**src/rtl/timer_pkg.sv**
```systemverilog
// timer_pkg: constants and types shared by the timer counter, the register
// block and the wrap detector.
//   TIMER_WIDTH  default counter width
//   MISS_W_DEF   default width of the missed-event counter
//   CNT_MAX      all-ones count for the default width
//   CNT_MIN      zero count for the default width
//   wrap_evt_t   one-cycle wrap event pair (overflow / underflow)
package timer_pkg;

    localparam int TIMER_WIDTH = 8;
    localparam int MISS_W_DEF  = 4;

    localparam logic [TIMER_WIDTH-1:0] CNT_MAX = {TIMER_WIDTH{1'b1}};
    localparam logic [TIMER_WIDTH-1:0] CNT_MIN = '0;

    typedef struct packed {
        logic ovf;
        logic udf;
    } wrap_evt_t;

endpackage

```
**src/rtl/timer_wrap_cmp.sv**
```systemverilog
// timer_wrap_cmp: combinational wrap classifier.
// Ports:
//   cnt      in   WIDTH  current count
//   last_cnt in   WIDTH  count one pclk earlier
//   load_d   in   1      load strobe aligned with the cnt/last_cnt pair
//   updown_d in   1      direction aligned with the cnt/last_cnt pair (1 = down)
//   evt      out  2      {ovf, udf} wrap events for this cycle
module timer_wrap_cmp
    import timer_pkg::*;
#(
    parameter int WIDTH = TIMER_WIDTH
) (
    input  logic [WIDTH-1:0] cnt,
    input  logic [WIDTH-1:0] last_cnt,
    input  logic             load_d,
    input  logic             updown_d,
    output wrap_evt_t        evt
);

    localparam logic [WIDTH-1:0] MAX = {WIDTH{1'b1}};
    localparam logic [WIDTH-1:0] MIN = '0;

    // A loaded value is never a wrap, even when it lands on MAX->MIN or
    // MIN->MAX. A held count has cnt == last_cnt and can never match.
    always_comb begin
        evt     = '0;
        evt.ovf = !load_d && !updown_d && (last_cnt == MAX) && (cnt == MIN);
        evt.udf = !load_d &&  updown_d && (last_cnt == MIN) && (cnt == MAX);
    end

endmodule

```
**src/rtl/timer_wrap_detect.sv**
```systemverilog
// timer_wrap_detect: sticky overflow/underflow flags and one maskable irq,
// driven by the counter's cnt/last_cnt pair.
// Optional feature: define MISS_CNT_EN to count wrap events that arrive
// while the matching flag is still set (saturating, cleared by any clr).
// Ports:
//   pclk      in   1       clock, all state on posedge
//   preset_n  in   1       asynchronous active-low reset
//   cnt       in   WIDTH   current count
//   last_cnt  in   WIDTH   count one pclk earlier
//   load      in   1       counter load strobe
//   updown    in   1       direction, 1 = down
//   clr_ovf   in   1       W1C clear of ovf_flag
//   clr_udf   in   1       W1C clear of udf_flag
//   ovf_ie    in   1       overflow interrupt enable
//   udf_ie    in   1       underflow interrupt enable
//   ovf_flag  out  1       sticky overflow status
//   udf_flag  out  1       sticky underflow status
//   irq       out  1       registered interrupt request (level)
//   miss_cnt  out  MISS_W  lost events (zero unless MISS_CNT_EN)
module timer_wrap_detect
    import timer_pkg::*;
#(
    parameter int WIDTH  = TIMER_WIDTH,
    parameter int MISS_W = MISS_W_DEF
) (
    input  logic              pclk,
    input  logic              preset_n,
    input  logic [WIDTH-1:0]  cnt,
    input  logic [WIDTH-1:0]  last_cnt,
    input  logic              load,
    input  logic              updown,
    input  logic              clr_ovf,
    input  logic              clr_udf,
    input  logic              ovf_ie,
    input  logic              udf_ie,
    output logic              ovf_flag,
    output logic              udf_flag,
    output logic              irq,
    output logic [MISS_W-1:0] miss_cnt
);

    logic      load_d;
    logic      updown_d;
    wrap_evt_t evt;

    // The counter applies load/updown at the same edge we sample them, so
    // the registered copies line up with the resulting cnt/last_cnt pair.
    always_ff @(posedge pclk or negedge preset_n) begin
        if (!preset_n) begin
            load_d   <= 1'b0;
            updown_d <= 1'b0;
        end else begin
            load_d   <= load;
            updown_d <= updown;
        end
    end

    timer_wrap_cmp #(.WIDTH(WIDTH)) u_cmp (
        .cnt      (cnt),
        .last_cnt (last_cnt),
        .load_d   (load_d),
        .updown_d (updown_d),
        .evt      (evt)
    );

    // A new event wins over a clear in the same cycle so it is never lost.
    always_ff @(posedge pclk or negedge preset_n) begin
        if (!preset_n) begin
            ovf_flag <= 1'b0;
            udf_flag <= 1'b0;
        end else begin
            if (evt.ovf)     ovf_flag <= 1'b1;
            else if (clr_ovf) ovf_flag <= 1'b0;
            if (evt.udf)     udf_flag <= 1'b1;
            else if (clr_udf) udf_flag <= 1'b0;
        end
    end

    // irq follows the registered flags, adding one cycle after the flag.
    always_ff @(posedge pclk or negedge preset_n) begin
        if (!preset_n) irq <= 1'b0;
        else           irq <= (ovf_flag & ovf_ie) | (udf_flag & udf_ie);
    end

`ifdef MISS_CNT_EN
    logic [MISS_W-1:0] miss_q;
    logic              miss_hit;

    assign miss_hit = (evt.ovf & ovf_flag & ~clr_ovf) |
                      (evt.udf & udf_flag & ~clr_udf);

    always_ff @(posedge pclk or negedge preset_n) begin
        if (!preset_n)
            miss_q <= '0;
        else if (clr_ovf | clr_udf)
            miss_q <= '0;
        else if (miss_hit && (miss_q != {MISS_W{1'b1}}))
            miss_q <= miss_q + 1'b1;
    end

    assign miss_cnt = miss_q;
`else
    assign miss_cnt = '0;
`endif

endmodule

```
**config.mk**
```make
export PLATFORM = ihp-sg13g2
export DESIGN_NAME = timer_wrap_detect
export DESIGN_NICKNAME = d
export VERILOG_FILES = /design/src/rtl/timer_pkg.sv /design/src/rtl/timer_wrap_cmp.sv /design/src/rtl/timer_wrap_detect.sv
export SDC_FILE = /design/constraint.sdc
export NUM_CORES = 1
export LEC_CHECK = 0
export BUFFER_PORTS_ARGS = -buffer_cell sg13g2_buf_2
export CORE_AREA = 18 18 81 84
export CTS_CLUSTER_DIAMETER = 30
export DETAILED_ROUTE_END_ITERATION = 6
export DIE_AREA = 0 0 99 102
export PLACE_DENSITY_LB_ADDON = 0.12
export SYNTH_ARGS = -nofsm -noshare
export SYNTH_HDL_FRONTEND = slang
export SYNTH_HIERARCHICAL = 1
export SYNTH_SLANG_ARGS = --single-unit
```
**constraint.sdc**
```tcl
create_clock -name pclk -period 1.2 [get_ports pclk]
set_input_delay 0.36 -clock pclk [delete_from_list [all_inputs] [get_ports pclk]]
set_output_delay 0.36 -clock pclk [all_outputs]
set_load 0.03 [all_outputs]
```
**ihp-sg13g2_excerpts/config.mk**
```make
# Excerpt of ihp-sg13g2/config.mk
# The design's config.mk overrides what is set with ?=.
export DONT_USE_CELLS += \
sg13g2_lgcp_1 \
sg13g2_sighold \
sg13g2_slgcp_1 \
sg13g2_dfrbp_2
export IO_PLACER_V ?= Metal2
export IO_PLACER_H ?= Metal3
export MIN_ROUTING_LAYER    ?= Metal2
export MAX_ROUTING_LAYER    ?= Metal5
```
**ihp-sg13g2_excerpts/tech.lef**
```lef
# Excerpt of ihp-sg13g2/lef/sg13g2_tech.lef
LAYER Metal2
  TYPE ROUTING ;
  DIRECTION VERTICAL ;
  PITCH 0.48 ;
  WIDTH 0.20 ;
END Metal2
LAYER Metal3
  TYPE ROUTING ;
  DIRECTION HORIZONTAL ;
  PITCH 0.42 ;
  WIDTH 0.20 ;
END Metal3
LAYER Metal4
  TYPE ROUTING ;
  DIRECTION VERTICAL ;
  PITCH 0.48 ;
  WIDTH 0.20 ;
END Metal4
LAYER Metal5
  TYPE ROUTING ;
  DIRECTION HORIZONTAL ;
  PITCH 0.42 ;
  WIDTH 0.20 ;
END Metal5
# Excerpt of ihp-sg13g2/lef/sg13g2_stdcell.lef
SITE CoreSite
  CLASS CORE ;
  SIZE 0.48 BY 3.78 ;
END CoreSite
```
**ihp-sg13g2_excerpts/setRC.tcl**
```tcl
# Excerpt of ihp-sg13g2/setRC.tcl
# Resistance in kohm and capacitance in pF, per um of wire. Final timing uses extracted values instead.
set_layer_rc -layer Metal2 -resistance 2.53519E-03 -capacitance 1.69121E-04
set_layer_rc -layer Metal3 -resistance 1.54329E-03 -capacitance 1.82832E-04
set_layer_rc -layer Metal4 -resistance 6.31424E-04 -capacitance 1.66454E-04
set_layer_rc -layer Metal5 -resistance 6.84051E-04 -capacitance 8.57431E-05
set_wire_rc -signal -resistance 2.07259E-03 -capacitance 1.73072E-04
set_wire_rc -clock -resistance 2.48603E-03 -capacitance 1.44812E-04
```
**ihp-sg13g2_excerpts/cells.lib**
```liberty
/* An excerpt, not the whole library; the values are those that the flow read. Cells: for some kinds
   of gate, the type with the most total area after synthesis (run 1). Some cells of the worst setup
   path after synthesis (run 1) are included. Some of that path's arcs have their delay table, in
   full. Of an arc's conditions, only those that set its delay on the path are kept. Further tables
   are examples, with their first few index points only. Other cells, attributes and tables are
   omitted. */
/* ihp-sg13g2/lib/sg13g2_stdcell_typ_1p20V_25C.lib */
library (sg13g2_stdcell_typ_1p20V_25C) {
  delay_model : table_lookup;
  capacitive_load_unit (1,pf);
  leakage_power_unit : "1pW";
  time_unit : "1ns";
  voltage_unit : "1V";
  input_threshold_pct_fall : 50;
  input_threshold_pct_rise : 50;
  nom_temperature : 25;
  nom_voltage : 1.2;
  output_threshold_pct_fall : 50;
  output_threshold_pct_rise : 50;
  slew_lower_threshold_pct_fall : 20;
  slew_lower_threshold_pct_rise : 20;
  slew_upper_threshold_pct_fall : 80;
  slew_upper_threshold_pct_rise : 80;
  operating_conditions (sg13g2_stdcell_typ_1p20V_25C) {
    process : 1;
    temperature : 25;
    voltage : 1.2;
  }
  lu_table_template (TIMING_DELAY_7x7ds1) {
    variable_1 : input_net_transition;
    variable_2 : total_output_net_capacitance;
  }
  power_lut_template (passive_POWER_7x1ds1) {
    variable_1 : input_transition_time;
  }
  cell (sg13g2_a21o_1) {
    area : 12.7008;
    pin (X) {
      direction : "output";
      function : "((A1*A2)+B1)";
      timing () {
        related_pin : "B1";
        timing_sense : positive_unate;
        timing_type : combinational;
        when : "(A1 * !A2)";
        cell_rise (TIMING_DELAY_7x7ds1) {
          index_1 ("0.0186, 0.0966, 0.174, 0.3294, 0.6408, 1.263, 2.5074");
          index_2 ("0.001, 0.0234, 0.039, 0.0648, 0.108, 0.18, 0.3");
          values ( \
            "0.0528939, 0.119182, 0.162454, 0.234033, 0.353477, 0.552233, 0.883901", \
            "0.0869486, 0.154797, 0.198204, 0.269648, 0.389098, 0.588219, 0.919637", \
            "0.1082, 0.178382, 0.221807, 0.293328, 0.412742, 0.611809, 0.94361", \
            "0.137853, 0.21279, 0.256154, 0.327663, 0.447181, 0.64617, 0.977618", \
            "0.178423, 0.263195, 0.306937, 0.377996, 0.497731, 0.696729, 1.02797", \
            "0.22932, 0.331993, 0.376173, 0.446838, 0.56613, 0.765371, 1.09687", \
            "0.294517, 0.42102, 0.470715, 0.5439, 0.663556, 0.86313, 1.19448" \
          );
        }
      }
    }
    pin (A1) {
      direction : "input";
      capacitance : 0.00271758;
      rise_capacitance : 0.00270998;
      fall_capacitance : 0.00272519;
    }
    pin (A2) {
      direction : "input";
      capacitance : 0.00280734;
      rise_capacitance : 0.00285139;
      fall_capacitance : 0.00276328;
    }
    pin (B1) {
      direction : "input";
      capacitance : 0.00263163;
      rise_capacitance : 0.00269596;
      fall_capacitance : 0.00256731;
    }
  }
  cell (sg13g2_dfrbpq_1) {
    area : 48.9888;
    cell_leakage_power : 510.516;
    pin (Q) {
      direction : "output";
      function : "IQ";
    }
    pin (CLK) {
      direction : "input";
      capacitance : 0.00276968;
      rise_capacitance : 0.00296935;
      fall_capacitance : 0.00253673;
      internal_power () {
        rise_power (passive_POWER_7x1ds1) {
          index_1 ("0.0186, 0.0966");
          values ( \
            "0.0110468, 0.0106605" \
          );
        }
      }
    }
    pin (D) {
      direction : "input";
      capacitance : 0.00141962;
      rise_capacitance : 0.00140953;
      fall_capacitance : 0.00142972;
    }
    pin (RESET_B) {
      direction : "input";
      capacitance : 0.00508666;
      rise_capacitance : 0.00509659;
      fall_capacitance : 0.00507838;
    }
    ff (IQ,IQN) {
      clear : "RESET_B'";
      clocked_on : "CLK";
      next_state : "D";
    }
  }
  cell (sg13g2_nand3_1) {
    area : 9.072;
    pin (Y) {
      direction : "output";
      function : "!(A*B*C)";
      timing () {
        related_pin : "C";
        timing_sense : negative_unate;
        timing_type : combinational;
        cell_fall (TIMING_DELAY_7x7ds1) {
          index_1 ("0.0186, 0.0966, 0.174, 0.3294, 0.6408, 1.263, 2.5074");
          index_2 ("0.001, 0.0234, 0.039, 0.0648, 0.108, 0.18, 0.3");
          values ( \
            "0.0571511, 0.192513, 0.285443, 0.439264, 0.696317, 1.12471, 1.839", \
            "0.0828929, 0.223763, 0.317191, 0.471129, 0.728545, 1.15743, 1.87152", \
            "0.099889, 0.250183, 0.344842, 0.499122, 0.756678, 1.18554, 1.8998", \
            "0.123249, 0.295429, 0.395541, 0.55316, 0.811579, 1.24064, 1.95658", \
            "0.153729, 0.37037, 0.482429, 0.65214, 0.919915, 1.35218, 2.06685", \
            "0.191117, 0.4857, 0.621321, 0.817591, 1.11162, 1.56554, 2.29138", \
            "0.248953, 0.650458, 0.832689, 1.07665, 1.42319, 1.93123, 2.70611" \
          );
        }
      }
    }
    pin (A) {
      direction : "input";
      capacitance : 0.00287977;
      rise_capacitance : 0.00291574;
      fall_capacitance : 0.0028438;
    }
    pin (B) {
      direction : "input";
      capacitance : 0.00300949;
      rise_capacitance : 0.00311491;
      fall_capacitance : 0.00290407;
    }
    pin (C) {
      direction : "input";
      capacitance : 0.00297917;
      rise_capacitance : 0.00310025;
      fall_capacitance : 0.00285809;
    }
  }
  cell (sg13g2_nand4_1) {
    area : 10.8864;
    cell_leakage_power : 91.5718;
    pin (Y) {
      direction : "output";
      function : "!(A*B*C*D)";
    }
    pin (A) {
      direction : "input";
      capacitance : 0.00287103;
      rise_capacitance : 0.00290247;
      fall_capacitance : 0.00283958;
    }
    pin (B) {
      direction : "input";
      capacitance : 0.00301034;
      rise_capacitance : 0.00310698;
      fall_capacitance : 0.00291369;
    }
    pin (C) {
      direction : "input";
      capacitance : 0.00302907;
      rise_capacitance : 0.00313842;
      fall_capacitance : 0.00291972;
    }
    pin (D) {
      direction : "input";
      capacitance : 0.00299934;
      rise_capacitance : 0.00312127;
      fall_capacitance : 0.00287742;
    }
  }
  cell (sg13g2_nor4_2) {
    area : 21.7728;
    cell_leakage_power : 199.535;
    pin (Y) {
      direction : "output";
      function : "!(A+B+C+D)";
    }
    pin (A) {
      direction : "input";
      capacitance : 0.00575888;
      rise_capacitance : 0.00569235;
      fall_capacitance : 0.0058254;
    }
    pin (B) {
      direction : "input";
      capacitance : 0.00571716;
      rise_capacitance : 0.00569981;
      fall_capacitance : 0.0057345;
    }
    pin (C) {
      direction : "input";
      capacitance : 0.00567206;
      rise_capacitance : 0.00570015;
      fall_capacitance : 0.00564397;
    }
    pin (D) {
      direction : "input";
      capacitance : 0.00553397;
      rise_capacitance : 0.00571868;
      fall_capacitance : 0.00534926;
    }
  }
}
```
## Yosys cells after proc, flatten, opt, wreduce, memory -nomap -nowiden

Index checks and enable logic that the tools add are counted.

- Register bits: 5
- Bits in latches: 0
- Memory bits (writable): 0
- Memory bits (read-only): 0
- Memories: 0

- $add $sub $neg: 0
- Multipliers: 0
- Divide/modulo/power cells: 0
- Magnitude comparators: 0
- Eq/ne operators: 2
- Shift-type cells: 0
- Mux-type cells: 4
- Bitwise logic cells: 3
- Reductions and logical operators: 12

Operator list:

| kind | count |
|---|---|
| 8-bit equality test (second input constant) | 2 |
| 8-bit zero test | 2 |
| 1-bit logical AND | 6 |
| 1-bit two-way mux | 4 |
| 2-bit nonzero test | 2 |
| 1-bit bitwise AND | 2 |
| 1-bit zero test | 2 |
| 1-bit bitwise OR | 1 |

## Depth between registers and ports, before layout

Gate-level depths: netlist (run 1).

- Word-level depth: 5
- Depth in mapped cells: 4
- Depth with buffers taken out: 4

## Hierarchy

Netlist (run 1), hierarchy kept.

By module, submodules not included:

| module | times used | cells each | area each (um^2) | seq. area each (um^2) |
|---|---|---|---|---|
| timer_wrap_detect | 1 | 16 | 337.4 | 244.9 |
| timer_wrap_cmp | 1 | 18 | 185.1 | 0.0 |

## Least setup slack after synthesis (run 1)

OpenSTA, ideal clock, no wires.

- Path type: input-to-reg
- Start point: input port cnt[6]
- End point: register ovf_flag
- Library setup time: 0.118 ns
- Arrival time: 0.815 ns
- Required time: 1.082 ns
- Setup slack: 0.267 ns
- Cell stages on the path: 4
- Path through: nor4_2 nand3_1 nor4_2 a21o_1

RTL lines:

| element | line | text |
|---|---|---|
| from (decl) | timer_wrap_detect.sv:28 | `input logic [WIDTH-1:0] cnt,` |
| to (signal assigned) | timer_wrap_detect.sv:69 | `ovf_flag <= 1'b0;` |
| to (signal assigned) | timer_wrap_detect.sv:72 | `if (evt.ovf) ovf_flag <= 1'b1;` |
| to (signal assigned) | timer_wrap_detect.sv:73 | `else if (clr_ovf) ovf_flag <= 1'b0;` |
| to (decl) | timer_wrap_detect.sv:36 | `output logic ovf_flag,` |

## The excerpt's cells in the synthesized netlist (run 1)

Cells by type:

| cell type | count | total area (um^2) |
|---|---|---|
| dfrbpq_1 | 5 | 244.9 |
| nand4_1 | 4 | 43.5 |
| nor4_2 | 2 | 43.5 |
| a21o_1 | 2 | 25.4 |
| nand3_1 | 1 | 9.1 |
| other types (8) | 20 | 156.0 |
| all cells | 34 | 522.5 |

## Slew, load and delay along the worst setup path after synthesis (run 1)

OpenSTA, ideal clock, no wires.

- Path type: input-to-reg
- Input arrival: 0.3600 ns

Arc by arc:

| cell type | arc | edge in and out | slew at the input (ns) | fanout | load capacitance (pF) | arc delay (ns) |
|---|---|---|---|---|---|---|
| nor4_2 | A->Y | fall->rise | 0.0000 | 1 | 0.0031 | 0.1177 |
| nand3_1 | C->Y | rise->fall | 0.0885 | 1 | 0.0058 | 0.1104 |
| nor4_2 | A->Y | fall->rise | 0.0761 | 1 | 0.0027 | 0.1402 |
| a21o_1 | B1->X | rise->rise | 0.0933 | 1 | 0.0014 | 0.0867 |

- Arrival time: 0.8151 ns
- Required time: 1.0824 ns
- Setup slack: 0.2674 ns

==> results of run 1 <==
-- critical path: cells and delay by family --
family          cells  cell delay (ns)
simple gates        3             0.42
compound gates      1             0.10
buf+inv             1             0.07
-- metal layers --
| metal | track usage (%) | routed length, um |
|---|---|---|
| Metal5 | 0 | 0 |
| Metal4 | 0 | 0 |
| Metal3 | 3.38 | 529 |
| Metal2 | 6.06 | 1020 |
-- power by group --
group / switching, mW / internal, mW / total, mW
Combinational: 0.0233 / 0.0219 / 0.0452
Sequential: 0.000607 / 0.226 / 0.227
Clock: 0.0414 / 0.0515 / 0.0931
Total: 0.0654 / 0.299 / 0.365
-- placed cells by master, fill, tap and decap left out, types with 2 or more instances in the layout --
cell,instances
nand4_1,4
dfrbpq_1,5
tielo,4
inv_2,2
nor4_1,3
inv_1,8
nor4_2,2
buf_2,29
a21o_1,2
-- metrics by stage --
| step | setup WS, ns | hold slack [ns] | area (um2) | util [%] |
|---|---|---|---|---|
| 3_5_place_dp | 0.125 | 0.316 | 751 | 18.7 |
| 5_1_grt | 0.249 | 0.280 | 784 | 19.5 |
| 6_report | 0.286 | 0.303 | 784 | 19.5 |
| 3_3_place_gp | 0.144 | 0.317 | 751 | 18.7 |
| 4_1_cts | 0.275 | 0.294 | 784 | 19.5 |
| 2_1_floorplan | 0.267 | 0.376 | 544 | - |
-- worst max-delay path by stage --
stage	startpoint	slack [ns]	endpoint	cells after the start
2_1_floorplan	cnt[6]	0.27	ovf_flag	4
3_3_place_gp	cnt[6]	0.14	ovf_flag	5
3_5_place_dp	cnt[6]	0.13	ovf_flag	5
4_1_cts	cnt[6]	0.27	ovf_flag	5
5_1_grt	cnt[6]	0.25	ovf_flag	5
6_report	cnt[6]	0.29	ovf_flag	5
-- logic make-up (layout without fill, tap and decap cells) --
group / Yosys count / count (layout) / synth area share, %
buf+inv: 13 / 39 / 15.6
simple gates: 12 / 12 / 29.2
flops: 5 / 5 / 46.9
compound gates: 3 / 3 / 6.94
other cells: 1 / 4 / 1.39
-- state kept, by name, indices dropped and copies added, names as in the netlist --
signal	flops
load_d	1
udf_flag	1
updown_d	1
irq	1
ovf_flag	1
-- cell usage after synthesis --
library cell,n
dfrbpq_1,5
inv_2,2
nor4_1,3
nand3_1,1
nor4_2,2
a21o_1,2
and4_1,1
buf_1,4
inv_1,7
tielo,1
nand4_1,4
a22oi_1,1
nor3_1,1
-- layout make-up --
cell class | count | area, um2 | area share [%]
sequential | 5 | 245 | 31.2
timing repair buffer | 26 | 236 | 30.1
multi-input combinational | 15 | 189 | 24.1
inverter | 9 | 52.6 | 6.71
tie | 4 | 29.0 | 3.70
clock buffer | 3 | 27.2 | 3.47
clock inverter | 1 | 5.44 | 0.694
==> out/results.txt, run 1 <==
run status: completed
Reg2Reg Setup Slack: 0.47 ns
Worst Path Required: 1.22 ns
Reg2Reg Depth: 4
Setup Buffers After CTS: 0
num rows: 17
Slew HR: 94.1%
Setup Total Neg Slack: 0 ns
largest net degree at the start of global routing: 6
routed via count: 275
chip width: 99 um
Post-Syn Area: 523 um2
Total Wirelength: 1.55 mm
Initial Util: 13.0%
Final Instance Count excl. Fillers: 63
Root Driver: buf_2
most used cell, CP: nor4_2
Setup violations, final: 0
hold-fix buffers at CTS: 0
Ports: 31
Via density: 4.37
CTS Buffer Depth: 2
ANT nets after route: 0
max-fanout violation count: 0
GP Congestion: 0.471
Routed wire per std cell: 24.7 um
Final Skew: 0.00302 ns
Hold Path Stages: 1
Global Route Usage Sum: 2.29%
TritonCTS clock tree: done
top post-synthesis cells by area: dfrbpq_1, nand4_1, nor4_2
Fill cells: 303
DIE HEIGHT: 102 um
Pleak: 201 nW
sequential area share after synthesis: 46.9%
Core ar.: 4010 um2
placed insts: 59
peak supply drop: 1.97 mV
Worst Hold Class: in -> reg
global-route wire length before repair: 2.27 mm
final hold vios: 0
cells after synthesis: 34
Warnings, synthesis: 4
Critical Path Source Type: input port
clock transition at the registers of the reported paths: 0.04 ns
fin crit share: 76.2%
Num CTS Buffers: 3
most area-hungry cell type in the Yosys netlist: dfrbpq_1
Syn Area/Cell: 15.4 um2
max_cap viols: 0
drt pass-1 iters: 4
# resized after CTS: 0
Sink Count: 5
Skew-Pair Late Insertion Delay: 0.14 ns
fin nets: 88
CP Capture Type: register
Worst EP arrival: 0.94 ns
vias in the first global route: 329
reg2reg start: load_d
area grow syn2layout: 50.0%
Well Taps: 0
RSZ-0062 raised after global routing: false
Yosys cell types: 13
share of cells above drive strength 1: 52.4%
GRT overflow: 0
DRC: 0
H-tree Lvls: 1
DRT iter0 DRCs: 10
CP max FO: 2
CP max stage cell: nor4_2
minimum clock period: 0.914 ns
share of the synthesized area in the top cell type: 46.9%
Worst Tran Pin Value: 0.148 ns
Peak Freq: 1090 MHz
Power Total: 0.365 mW
initial antenna violation count: 0
Detailed Place HPWL: 1.42 mm
Worst Hold Endpoint: load_d
cell area power density: 466 nW/um2
synthesized flop and latch total: 5
Crit path largest cell delay: 0.16 ns
die area: 10100 um2
WS Path Type: in -> reg
Final Slew Violations: 0
n_diodes: 0
I/O Buffers: 26
critical path cell sequence: buf_2, nor4_2, nand3_1, nor4_2, a21o_1
HP Start: load
worst flop-to-flop path endpoint: ovf_flag
Note: power is estimated with default switching activity, not from simulation.
==> run 2: changes to the inputs <==
clock period = 0.8 ns   (was 1.2 ns; I/O delays follow)
==> run 2 against run 1 <==
Core utilization unchanged. Non-clock buffer count unchanged. Flip-flop and latch count unchanged. Sequential power up 50%. Critical endpoint is now udf_flag. Highest routed layer unchanged.
==> out/results.txt, run 2 (synthesis results as in run 1) <==
TritonCTS clock tree: done (unchanged)
Reg area: 245 um2 (unchanged)
most frequent cells in the layout: buf_2, inv_1, dfrbpq_1 (unchanged)
Initial Util: 13.0% (unchanged)
Reg2Reg Setup Slack: 0.08 ns (was 0.47 ns)
Setup violations, final: 0 (unchanged)
Well Taps: 0 (unchanged)
worst hold margin: 0.186 ns (was 0.303 ns)
final hold vios: 0 (unchanged)
multi-input logic area: 189 um2 (unchanged)
Critical Path Source Type: input port (unchanged)
area grow syn2layout: 50.0% (unchanged)
commonest non-fill, non-tap cell in the layout: buf_2 (unchanged)
max-fanout violation count: 0 (unchanged)
global-route wire length before repair: 2.28 mm (was 2.27 mm)
GRT overflow: 0 (unchanged)
Core ar.: 4010 um2 (unchanged)
WP buf/inv: 1 (unchanged)
cell area power density: 696 nW/um2 (was 466 nW/um2)
n_diodes: 0 (unchanged)
Final Skew: 0.000899 ns (was 0.00302 ns)
die area: 10100 um2 (unchanged)
Crit path largest cell delay: 0.16 ns (about the same)
DRC: 0 (unchanged)
Final Slew Violations: 0 (unchanged)
Skew-Pair Late Insertion Delay: 0.14 ns (about the same)
worst flop-to-flop path endpoint: ovf_flag (unchanged)
fin util: 19.5% (unchanged)
# resized after CTS: 0 (unchanged)
Num CTS Buffers: 3 (unchanged)
Detailed Place HPWL: 1.37 mm (was 1.42 mm)
peak supply drop: 2.78 mV (was 1.97 mV)
Final Instance Count excl. Fillers: 63 (unchanged)
Slew HR: 93.3% (was 94.1%)
max_cap viols: 0 (unchanged)
share of cells above drive strength 1: 52.4% (unchanged)
HP Start: load (unchanged)
Worst Path Required: 0.82 ns (was 1.22 ns)
clock transition at the registers of the reported paths: 0.04 ns (about the same)
H-tree Lvls: 1 (unchanged)
reg2reg start: load_d (unchanged)
critical path cell sequence: buf_2, nand4_1, nor3_1, and4_1, a21o_1 (was buf_2, nor4_2, nand3_1, nor4_2, a21o_1)
run status: completed (unchanged)
largest net degree at the start of global routing: 6 (unchanged)
drt pass-1 iters: 4 (unchanged)
placed insts: 59 (unchanged)
num rows: 17 (unchanged)
Worst Hold Endpoint: load_d (unchanged)
DRT iter0 DRCs: 23 (was 10)
Peak Freq: 1350 MHz
vias in the first global route: 360 (was 329)
Via density: 4.49 (was 4.37)
minimum clock period: 0.740 ns
Pleak: 201 nW (about the same)
CP Capture Type: register (unchanged)
Ports: 31 (unchanged)
final worst setup slack: 0.0597 ns (was 0.286 ns)
Metal3 Wirelength: 650 um (was 529 um)
Reg2Reg Depth: 4 (unchanged)
CP max stage cell: and4_1 (was nor4_2)
Place WS: -0.106 ns (was 0.125 ns)
fin crit share: 92.5%
Worst Tran Pin Value: 0.169 ns (was 0.148 ns)
RSZ-0062 raised after global routing: false (unchanged)
Fill cells: 306 (was 303)
Setup Buffers After CTS: 0 (unchanged)
GP Congestion: 0.478 (was 0.471)
Worst EP arrival: 0.76 ns (was 0.94 ns)
chip width: 99 um (unchanged)
Metal2 WL: 875 um (was 1.02 mm)
Routed wire per std cell: 24.2 um (was 24.7 um)
fin nets: 88 (unchanged)
CP max FO: 2 (unchanged)
WS Path Type: in -> reg (unchanged)
Root Driver: buf_2 (unchanged)
DIE HEIGHT: 102 um (unchanged)
Global Route Usage Sum: 2.25% (was 2.29%)
Sink Count: 5 (unchanged)
Hold Path Stages: 1 (unchanged)
Worst Hold Class: in -> reg (unchanged)
initial antenna violation count: 0 (unchanged)
I/O Buffers: 26 (unchanged)
Total Wirelength: 1.53 mm (was 1.55 mm)
routed via count: 283 (was 275)
Worst path top cell family by delay: simple AND/OR/NAND/NOR gates (unchanged)
CTS Buffer Depth: 2 (unchanged)
ANT nets after route: 0 (unchanged)
hold-fix buffers at CTS: 0 (unchanged)
Metal4 WL: 0 um (unchanged)
==> run 2: cell counts in the layout (fill, tap and decap cells not counted) <==
No cell type changed its count.
==> run 2: layer usage <==
| layer | global-route usage (%) | vias up | part of all wire, % |
|---|---|---|---|
| Metal1 | - | 172 | - |
| Metal2 | 5.55 | 111 | 57 |
| Metal3 | 3.64 | 0 | 43 |
| Metal4 | 0 | 0 | 0 |
| Metal5 | 0 | - | 0 |
==> run 2: how the worst max path moves through the flow <==
stage                     cells past startpoint  slack (ns)        to   start
after global routing                          5       0.003  udf_flag  cnt[1]
after detailed placement                      5       -0.11  udf_flag  cnt[1]
after floorplan                               4        0.04  udf_flag  cnt[7]
after CTS                                     5        0.04  udf_flag  cnt[1]
after global placement                        5        -0.1  udf_flag  cnt[1]
final                                         5        0.06  udf_flag  cnt[1]
==> run 2: where the power goes <==
group	total, mW	internal (mW)	switching (mW)
Clock	0.138	0.0772	0.0607
Sequential	0.340	0.339	0.000956
Combinational	0.0673	0.0328	0.0345
==> run 2: per-stage QoR <==
stage | total power [mW] | TNS, ns | area (um2)
global route | 0.566 | 0 | 784
CTS | 0.549 | 0 | 784
global placement | 0.410 | -0.186 | 751
detailed placement | 0.410 | -0.203 | 751
finish | 0.545 | 0 | 784
floorplan | 0.368 | 0 | 544
==> run 2: final cells by class <==
| class | count | area share [%] |
|---|---|---|
| tie | 4 | 3.70 |
| clock inverter | 1 | 0.694 |
| inverter | 9 | 6.71 |
| timing repair buffer | 26 | 30.1 |
| clock buffer | 3 | 3.47 |
| multi-input combinational | 15 | 24.1 |
| sequential | 5 | 31.2 |
==> run 3: changes to the inputs <==
BUFFER_PORTS_ARGS = unset   (was -buffer_cell sg13g2_buf_2)
DONT_BUFFER_PORTS = 1   (was unset)
==> run 3 against run 2 <==
Clock skew about the same. Wire length shrank 3.5%. Register-to-register slack barely moved. Clock-buffer cell count is the same. Combinational power is 66% lower. Final cell count shrank 41%. Worst setup slack better by 0.020 ns. Power is 7.4% lower. Critical endpoint unchanged.
==> out/results.txt, run 3 (synthesis results as in run 1) <==
drt pass-1 iters: 4 (unchanged)
run status: completed (unchanged)
Slew HR: 92.8% (was 93.3%)
fin crit share: 90.0% (was 92.5%)
sw frac: 16.6% (was 17.6%)
Well Taps: 0 (unchanged)
Reg2Reg Setup Slack: 0.08 ns (about the same)
H-tree Lvls: 1 (unchanged)
Critical Path Source Type: register (was input port)
routed via count: 222 (was 283)
Worst Tran Pin Value: 0.179 ns (was 0.169 ns)
final hold vios: 0 (unchanged)
Setup Buffers After CTS: 0 (unchanged)
Via density: 6.00 (was 4.49)
CP max FO: 2 (unchanged)
area grow syn2layout: 4.86% (was 50.0%)
num rows: 17 (unchanged)
largest net degree at the start of global routing: 6 (unchanged)
DRC: 0 (unchanged)
Final Slew Violations: 0 (unchanged)
reg2reg start: updown_d (was load_d)
Pleak: 214 nW (was 201 nW)
minimum clock period: 0.720 ns (was 0.740 ns)
initial antenna violation count: 0 (unchanged)
Fill cells: 307 (was 306)
Initial Util: 13.0% (unchanged)
Metal4 WL: 5 um (was 0 um)
Net Sw Power: 0.0837 mW (was 0.0962 mW)
max-fanout violation count: 0 (unchanged)
Skew-Pair Late Insertion Delay: 0.14 ns (about the same)
TritonCTS clock tree: done (unchanged)
internal power: 0.421 mW (was 0.449 mW)
Worst Path Required: 0.83 ns (was 0.82 ns)
commonest non-fill, non-tap cell in the layout: inv_1 (was buf_2)
Sink Count: 5 (unchanged)
# resized after CTS: 0 (unchanged)
ANT nets after route: 0 (unchanged)
Total Wirelength: 1.47 mm (was 1.53 mm)
Core ar.: 4010 um2 (unchanged)
WS Path Type: reg -> reg (was in -> reg)
GRT overflow: 0 (unchanged)
global-route wire length before repair: 2.05 mm (was 2.28 mm)
Power Total: 0.505 mW (was 0.545 mW)
Metal3 Wirelength: 628 um (was 650 um)
Root Driver: buf_2 (unchanged)
power share of the clock group: 28.1% (was 25.3%)
most frequent cells in the layout: inv_1, dfrbpq_1, tielo, nand4_1 (was buf_2, inv_1, dfrbpq_1)
Gate power share: 4.5% (was 12.3%)
RSZ-0062 raised after global routing: false (unchanged)
DIE HEIGHT: 102 um (unchanged)
Setup violations, final: 0 (unchanged)
fin util: 13.7% (was 19.5%)
I/O Buffers: 0 (was 26)
clock transition at the registers of the reported paths: 0.04 ns (about the same)
chip width: 99 um (unchanged)
die area: 10100 um2 (unchanged)
placed insts: 33 (was 59)
peak supply drop: 2.82 mV (was 2.78 mV)
fin nets: 62 (was 88)
Global Route Usage Sum: 2.17% (was 2.25%)
n_diodes: 0 (unchanged)
Final Instance Count excl. Fillers: 37 (was 63)
HP Start: load (unchanged)
Peak Freq: 1390 MHz (was 1350 MHz)
Ports: 31 (unchanged)
Num CTS Buffers: 3 (unchanged)
max_cap viols: 0 (unchanged)
Routed wire per std cell: 39.8 um (was 24.2 um)
Detailed Place HPWL: 1.33 mm (was 1.37 mm)
CP startpoint: updown_d (was cnt[1])
hold-fix buffers at CTS: 0 (unchanged)
sequential power share: 67.4% (was 62.3%)
cell area power density: 922 nW/um2 (was 696 nW/um2)
Metal2 WL: 837 um (was 875 um)
GP Congestion: 0.473 (was 0.478)
vias in the first global route: 239 (was 360)
CP Capture Type: register (unchanged)
Final Skew: 0.000469 ns (was 0.000899 ns)
share of cells above drive strength 1: 18.9% (was 52.4%)
Worst EP arrival: 0.75 ns (was 0.76 ns)
Worst Hold Class: in -> reg (unchanged)
DRT iter0 DRCs: 15 (was 23)
CTS Buffer Depth: 2 (unchanged)
run 3: critical path, cell delays in order, from the launching register on:
cell,delay [ns]
dfrbpq_1,0.17
inv_1,0.04
nor4_1,0.14
and4_1,0.17
a21o_1,0.08
run 3: cell type report:
class                           instances  area, um2  share of cell area (%)
Multi-Input combinational cell         15        189                    34.4
Sequential cell                         5        245                    44.7
Tie cell                                4       29.0                    5.30
Inverter                                9       52.6                    9.60
Clock buffer                            3       27.2                    4.97
Clock inverter                          1       5.44                   0.993
run 3: per-stage QoR:
stage / cell area, um2 / setup TNS (ns) / hold WS, ns / setup WS (ns)
3_5_place_dp: 515 / -0.0668 / 0.272 / -0.0418
2_1_floorplan: 544 / 0 / 0.272 / 0.0428
5_1_grt: 548 / 0 / 0.0999 / 0.00571
4_1_cts: 548 / 0 / 0.117 / 0.0514
6_report: 548 / 0 / 0.123 / 0.0798
3_3_place_gp: 515 / -0.0389 / 0.272 / -0.0264
run 3: power groups by stage:
stage,registers (mW),clock network (mW),logic [mW]
global route,0.340,0.166,0.0261
floorplan,0.344,0,0.0244
detailed placement,0.344,0,0.0221
finish,0.340,0.142,0.0229
CTS,0.340,0.147,0.0221
global placement,0.344,0,0.0219
run 3: routing by layer:
layer   vias to the layer above  part of all wire [%]  track usage, %
Metal3                        4                    43            3.38
Metal1                      120                     -               -
Metal2                       98                    57            5.50
Metal5                        -                     0               0
Metal4                        0                  0.34               0
run 3: final timing paths:
path                            endpoint  cells after the start
worst max-delay path            udf_flag                      4
worst min-delay path              load_d                      0
worst max register to register  udf_flag                      4
worst min register to register  ovf_flag                      4
max in group asynchronous       udf_flag                      0
min in group asynchronous       updown_d                      0
